## src/rtl/period_display.sv

```systemverilog
`default_nettype none
// ============================================================================
// Module   : period_display
// Purpose  : Takes each new 10-bit period count from the period meter and
//            converts it to four BCD digits with a sequential double-dabble
//            engine (one add-3/shift step per clock). The last result is held
//            and shown on a time-multiplexed 4-digit common-anode
//            seven-segment display, with optional leading-zero blanking.
//
// Ports    : clk     in   system clock, all state on the rising edge
//            rst_n   in   asynchronous active-low reset
//            p_in    in   [9:0]  binary period value, 0..1023
//            p_load  in   strobe, p_in valid this cycle
//            busy    out  conversion in progress (SHIFT or DONE)
//            bcd     out  [15:0] last converted value, [15:12] = thousands
//            an      out  [3:0]  digit enables, active-low, one-hot-low
//            seg     out  [6:0]  segments {g,f,e,d,c,b,a}, active-low
//
// Revision : 1.0  initial release
// ============================================================================
module period_display #(
  parameter int SCAN_DIV = 50000,  // clocks per digit slot, >= 2
  parameter bit BLANK_LZ = 1'b1    // 1 = blank leading zero digits
) (
  input  logic        clk,
  input  logic        rst_n,
  input  logic [9:0]  p_in,
  input  logic        p_load,
  output logic        busy,
  output logic [15:0] bcd,
  output logic [3:0]  an,
  output logic [6:0]  seg
);

  // --------------------------------------------------------------------------
  // Constants
  // --------------------------------------------------------------------------
  localparam logic [1:0] S_IDLE  = 2'd0;
  localparam logic [1:0] S_SHIFT = 2'd1;
  localparam logic [1:0] S_DONE  = 2'd2;

  localparam int              SCAN_W    = $clog2(SCAN_DIV);
  localparam logic [SCAN_W-1:0] SCAN_LAST = SCAN_W'(SCAN_DIV - 1);

  // 10 input bits need exactly 10 shifts; the count runs 0..9.
  localparam logic [3:0] LAST_ITER = 4'd9;

  // --------------------------------------------------------------------------
  // Conversion state
  // --------------------------------------------------------------------------
  logic [1:0]  state;
  logic [25:0] sr;        // {thousands, hundreds, tens, units, binary[9:0]}
  logic [3:0]  iter;
  logic        pend;
  logic [9:0]  pend_val;

  // Add-3 correction on each BCD nibble of the shift register, applied
  // before the shift in the same clock.
  logic [15:0] bcd_adj;

  for (genvar d = 0; d < 4; d++) begin : g_adj
    logic [3:0] nib;
    assign nib = sr[10 + 4*d +: 4];
    assign bcd_adj[4*d +: 4] = (nib >= 4'd5) ? (nib + 4'd3) : nib;
  end

  assign busy = (state != S_IDLE);

  always_ff @(posedge clk or negedge rst_n) begin
    if (!rst_n) begin
      state    <= S_IDLE;
      sr       <= 26'd0;
      iter     <= 4'd0;
      pend     <= 1'b0;
      pend_val <= 10'd0;
      bcd      <= 16'h0000;
    end else begin
      case (state)
        S_IDLE: begin
          // A fresh strobe beats the parked value; either way the parked
          // slot is consumed (or discarded) here.
          if (p_load) begin
            sr    <= {16'h0000, p_in};
            iter  <= 4'd0;
            pend  <= 1'b0;
            state <= S_SHIFT;
          end else if (pend) begin
            sr    <= {16'h0000, pend_val};
            iter  <= 4'd0;
            pend  <= 1'b0;
            state <= S_SHIFT;
          end
        end

        S_SHIFT: begin
          if (p_load) begin
            pend     <= 1'b1;
            pend_val <= p_in;
          end
          sr   <= {bcd_adj, sr[9:0]} << 1;
          iter <= iter + 4'd1;
          if (iter == LAST_ITER) begin
            state <= S_DONE;
          end
        end

        S_DONE: begin
          // A strobe landing on this cycle is parked and picked up by the
          // following IDLE cycle.
          if (p_load) begin
            pend     <= 1'b1;
            pend_val <= p_in;
          end
          bcd   <= sr[25:10];
          state <= S_IDLE;
        end

        default: begin
          state <= S_IDLE;
        end
      endcase
    end
  end

  // --------------------------------------------------------------------------
  // Display scan
  // --------------------------------------------------------------------------
  logic [SCAN_W-1:0] scan_cnt;
  logic [1:0]        digit;

  always_ff @(posedge clk or negedge rst_n) begin
    if (!rst_n) begin
      scan_cnt <= '0;
      digit    <= 2'd0;
    end else if (scan_cnt == SCAN_LAST) begin
      scan_cnt <= '0;
      digit    <= digit + 2'd1;
    end else begin
      scan_cnt <= scan_cnt + 1'b1;
    end
  end

  // blank_digit[i] is set when nibble i and every nibble above it is zero.
  // Digit 0 always shows, so a value of zero still reads "0".
  logic [3:0] blank_digit;

  assign blank_digit[3] = (bcd[15:12] == 4'd0);
  assign blank_digit[2] = blank_digit[3] && (bcd[11:8] == 4'd0);
  assign blank_digit[1] = blank_digit[2] && (bcd[7:4]  == 4'd0);
  assign blank_digit[0] = 1'b0;

  function automatic logic [6:0] seg_decode(input logic [3:0] n);
    logic [6:0] s;
    case (n)
      4'd0:    s = 7'b1000000;
      4'd1:    s = 7'b1111001;
      4'd2:    s = 7'b0100100;
      4'd3:    s = 7'b0110000;
      4'd4:    s = 7'b0011001;
      4'd5:    s = 7'b0010010;
      4'd6:    s = 7'b0000010;
      4'd7:    s = 7'b1111000;
      4'd8:    s = 7'b0000000;
      4'd9:    s = 7'b0010000;
      default: s = 7'b1111111;
    endcase
    return s;
  endfunction

  logic [3:0] nib_sel;
  logic       blank_now;
  logic [6:0] seg_next;
  logic [3:0] an_next;

  always_comb begin
    nib_sel   = bcd[{digit, 2'b00} +: 4];
    blank_now = BLANK_LZ && blank_digit[digit];
    seg_next  = blank_now ? 7'b1111111 : seg_decode(nib_sel);
    an_next   = ~(4'b0001 << digit);
  end

  // Outputs are refreshed every clock from the current digit and bcd, so a
  // new result appears without waiting for a scan boundary.
  always_ff @(posedge clk or negedge rst_n) begin
    if (!rst_n) begin
      an  <= 4'b1110;
      seg <= 7'b1000000;
    end else begin
      an  <= an_next;
      seg <= seg_next;
    end
  end

endmodule
`default_nettype wire

```

## config.mk

```make
export PLATFORM = asap7
export DESIGN_NAME = period_display
export DESIGN_NICKNAME = d
export VERILOG_FILES = /design/src/rtl/period_display.sv
export SDC_FILE = /design/constraint.sdc
export NUM_CORES = 1
export LEC_CHECK = 0
export BUFFER_PORTS_ARGS = -buffer_cell BUFx4_ASAP7_75t_R
export CAP_MARGIN = 10
export CELL_PAD_IN_SITES_DETAIL_PLACEMENT = 1
export CELL_PAD_IN_SITES_GLOBAL_PLACEMENT = 1
export CORE_AREA = 1 1 12.9 13.1
export CORNER = TC
export DETAILED_ROUTE_END_ITERATION = 10
export DIE_AREA = 0 0 13.9 14.1
export PLACE_DENSITY_LB_ADDON = 0.1
export SLEW_MARGIN = 40
export SYNTH_ARGS = -nofsm -noshare
export SYNTH_HDL_FRONTEND = slang
export SYNTH_SLANG_ARGS = --single-unit
```

## constraint.sdc

```tcl
# times in ps, capacitances in fF
create_clock -name clk -period 435 [get_ports clk]
set_input_delay 21.75 -clock clk [delete_from_list [all_inputs] [get_ports clk]]
set_output_delay 21.75 -clock clk [all_outputs]
set_load 10 [all_outputs]
```

==> impl_metrics.toml <==
[power_and_ir_drop]
seqPwrFrac_pct = 36.5
swShare_pct = 44.33
power_density_nw_per_um2 = 13750
vdd_drop_max_uv = 2853
p_clk_share_pct = 13.1
p_int_mw = 0.6222
p_comb_share_pct = 50.5
p_leak_nw = 54.05
p_sw_mw = 0.4955

[logic_synthesis]
syn_area_um2 = 68.09
ys.flop_type = "DFFASRHQNx1"
async_flop_share_pct = 100.0
netlist_instances = 456
avgSynthCellArea_um2 = 0.1493
ys_seq_elements = 88
synth_seq_area_share_pct = 48.99
synth_top_area_share_pct = 48.99
synth_warnings = 1
netlist_top_cells_area = "DFFASRHQNx1 49%, AO21x1 5.8%, NAND2x1 5.8%"
yosys.area.top_type = "DFFASRHQNx1"
synth_cell_type_count = 28

[timing]
tns_ps = 0
finalHoldViolations = 0
post-route-period-util_pct = 76.82
max_slew.worst_pin.slew_ps = 160.9
fin_crit_ps = 334.2
rsz0062_at_grt = "no"
slew_violations = 0
max-slew-margin-rel_pct = 49.73
setup_ws_ps = 100.8
fmaxAchievable_mhz = 2993
clock-skew-final_ps = 4.486
finalHoldWorstSlack_ps = 13.05
setup_viol = 0

[worst_hold_path]
hold_path_class = "input pin to register"

[grt]
grt_usage_pct = 8.358
grt-ovfl-total = 0
grt_pass1_wl_um = 2111
grt_pass1_vias = 4439
grt_max_degree = 30

[final_layout]
stdcell_area_um2 = 81.28
n_fill_cell = 988
drive_gt1_share_pct = 27.67
final_cell_mix = "88 x DFFASRHQNx1, 88 x TIEHIx1, 57 x INVx1"
multi_input_comb_area_um2 = 29.83
regArea_um2 = 33.36
area_delta_synth_final_pct = 19.38
finalNetCount = 608
n_antenna_cell = 0

[routing]
routedWlPerCell_um = 1.860
num_vias = 4578
drtPass1Iterations = 4
viasPerCell = 6.654
ant_nets = 0
drc_errors = 0
routed_wirelength_um = 1280
drt-initial-drc-count = 103

[clocking]
clkTransAtPathRegs_ps = 30
postCtsSetupBuffers = 0
cts_tree = "done"
cts_root_buf = "BUFx4"
cts_max_level = 3
clockBufferDepth = 2
clk_latency_ps = 67
cts.sinks = 88
numCtsBuffers = 9

[placement]
preCtsSetupSlack_ps = 103.1
place.gp.congestion = 0.5339
dpl_cell_area_um2 = 77.61
io_buffers = 40
hpwl_um = 918.6

[setup_path]
max_stage_delay_ps = 80
crit_top_cell = "OR5x1"
critPathMaxFanout = 8
critical_path_class = "register to register"
crit_required_ps = 487
crit_arrival_ps = 386
critPathCaptureType = "register"
start_kind = "register"
path_cells = "OR5x1, OR5x1, OR4x1, OAI21x1, OA211x2"
crit_slowest_cell = "DFFASRHQNx1"

[floorplanning]
die-height_um = 14.10
initial_core_util_pct = 48.46
die_w_um = 13.90
io_pins = 41
die_area_um2 = 196.0
core-area_um2 = 140.5
rows = 44

[run]
maxCapViolCount = 0

[run_status]
status = "complete, no violations"
[power groups by stage]
stage	Combinational [mW]	Sequential [mW]	Clock, mW
3_5_place_dp	0.562	0.415	0
4_1_cts	0.567	0.408	0.149
3_3_place_gp	0.551	0.411	0
5_1_grt	0.589	0.415	0.155
6_report	0.564	0.407	0.146
2_1_floorplan	0.499	0.379	0
[synthesized netlist by cell type (all sizes together), types with 5 or more instances]
cell type	n
DFFASRHQN	88
OR3	17
OAI21	16
AND3	12
NOR2	19
OAI22	8
OA211	16
INV	57
OR2	5
NAND2	45
AO211	6
AND2	12
XNOR2	8
OA21	26
BUF	32
OR4	6
AO21	45
AOI211	15
[worst paths after layout]
| check | from | end | slack, ps | cells after the start |
|---|---|---|---|---|
| worst max register to register | scan_cnt[0] | scan_cnt[14] | 101 | 5 |
| worst min-delay path | p_in[2] | pend_val[2] | 13 | 4 |
| min in group asynchronous | rst_n | sr[19] | 16 | 5 |
| max in group asynchronous | rst_n | an[1] | 340 | 5 |
| worst max-delay path | scan_cnt[0] | scan_cnt[14] | 101 | 5 |
| worst min register to register | sr[9] | sr[10] | 57 | 1 |
[cell type report]
type | count | area share [%]
clock inverters | 6 | 1.022
multi-input cells | 278 | 36.70
clock buffers | 10 | 1.345
tie cells | 88 | 4.735
well taps | 88 | 3.157
inverters | 57 | 3.067
repair buffers | 73 | 8.933
flip-flops and latches | 88 | 41.04
[sequential cells by signal (all words and copies together) (netlist names)]
| register | count |
|---|---|
| sr | 26 |
| bcd | 16 |
| scan_cnt | 16 |
| pend_val | 10 |
| seg | 7 |
| an | 4 |
| iter | 4 |
| digit | 2 |
| state | 2 |
| pend | 1 |
[timing repair]
action	4_1_cts	5_1_grt
endpoints found under the setup margin	0	0
hold buffers	24	0
hold endpoints to repair	73	0
resized for setup	0	0
[cells by family (layout without fill, tap and decap cells)]
kind of cell / count (synthesis) / count (layout) / synth area share (%)
buffers and inverters: 89 / 146 / 7.131
other: 1 / 88 / 0.06424
AO/OA/AOI/OAI: 142 / 142 / 24.65
AND/OR/NAND/NOR: 124 / 124 / 16.34
flip-flops: 88 / 88 / 48.99
XOR/XNOR: 12 / 12 / 2.827
[per-stage QoR]
step | power [mW] | instances | util, %
3_3_place_gp | 0.9620 | 645 | 54.60
5_1_grt | 1.159 | 688 | 57.86
6_report | 1.118 | 688 | 57.86
3_5_place_dp | 0.9769 | 648 | 55.24
4_1_cts | 1.124 | 688 | 57.86
2_1_floorplan | 0.8789 | 543 | -
[critical path: cells and delay by family (launching register included)]
kind / cells / cell delay [ps]
flip-flops: 1 / 80
AND/OR/NAND/NOR: 3 / 196
AO/OA/AOI/OAI: 2 / 42
[metal layers]
metal / vias to the layer above / share of wire (%) / wire, um / track usage [%]
M1: 1735 / - / - / -
M2: 2613 / 38 / 480 / 18.06
M3: 190 / 54 / 690 / 18.13
M4: 40 / 5.6 / 72 / 1.578
M5: 0 / 2.9 / 37 / 2.893
M6: 0 / 0 / 0 / 0
M7: - / 0 / 0 / 0
No activity file was read; power rests on OpenSTA's default activity.
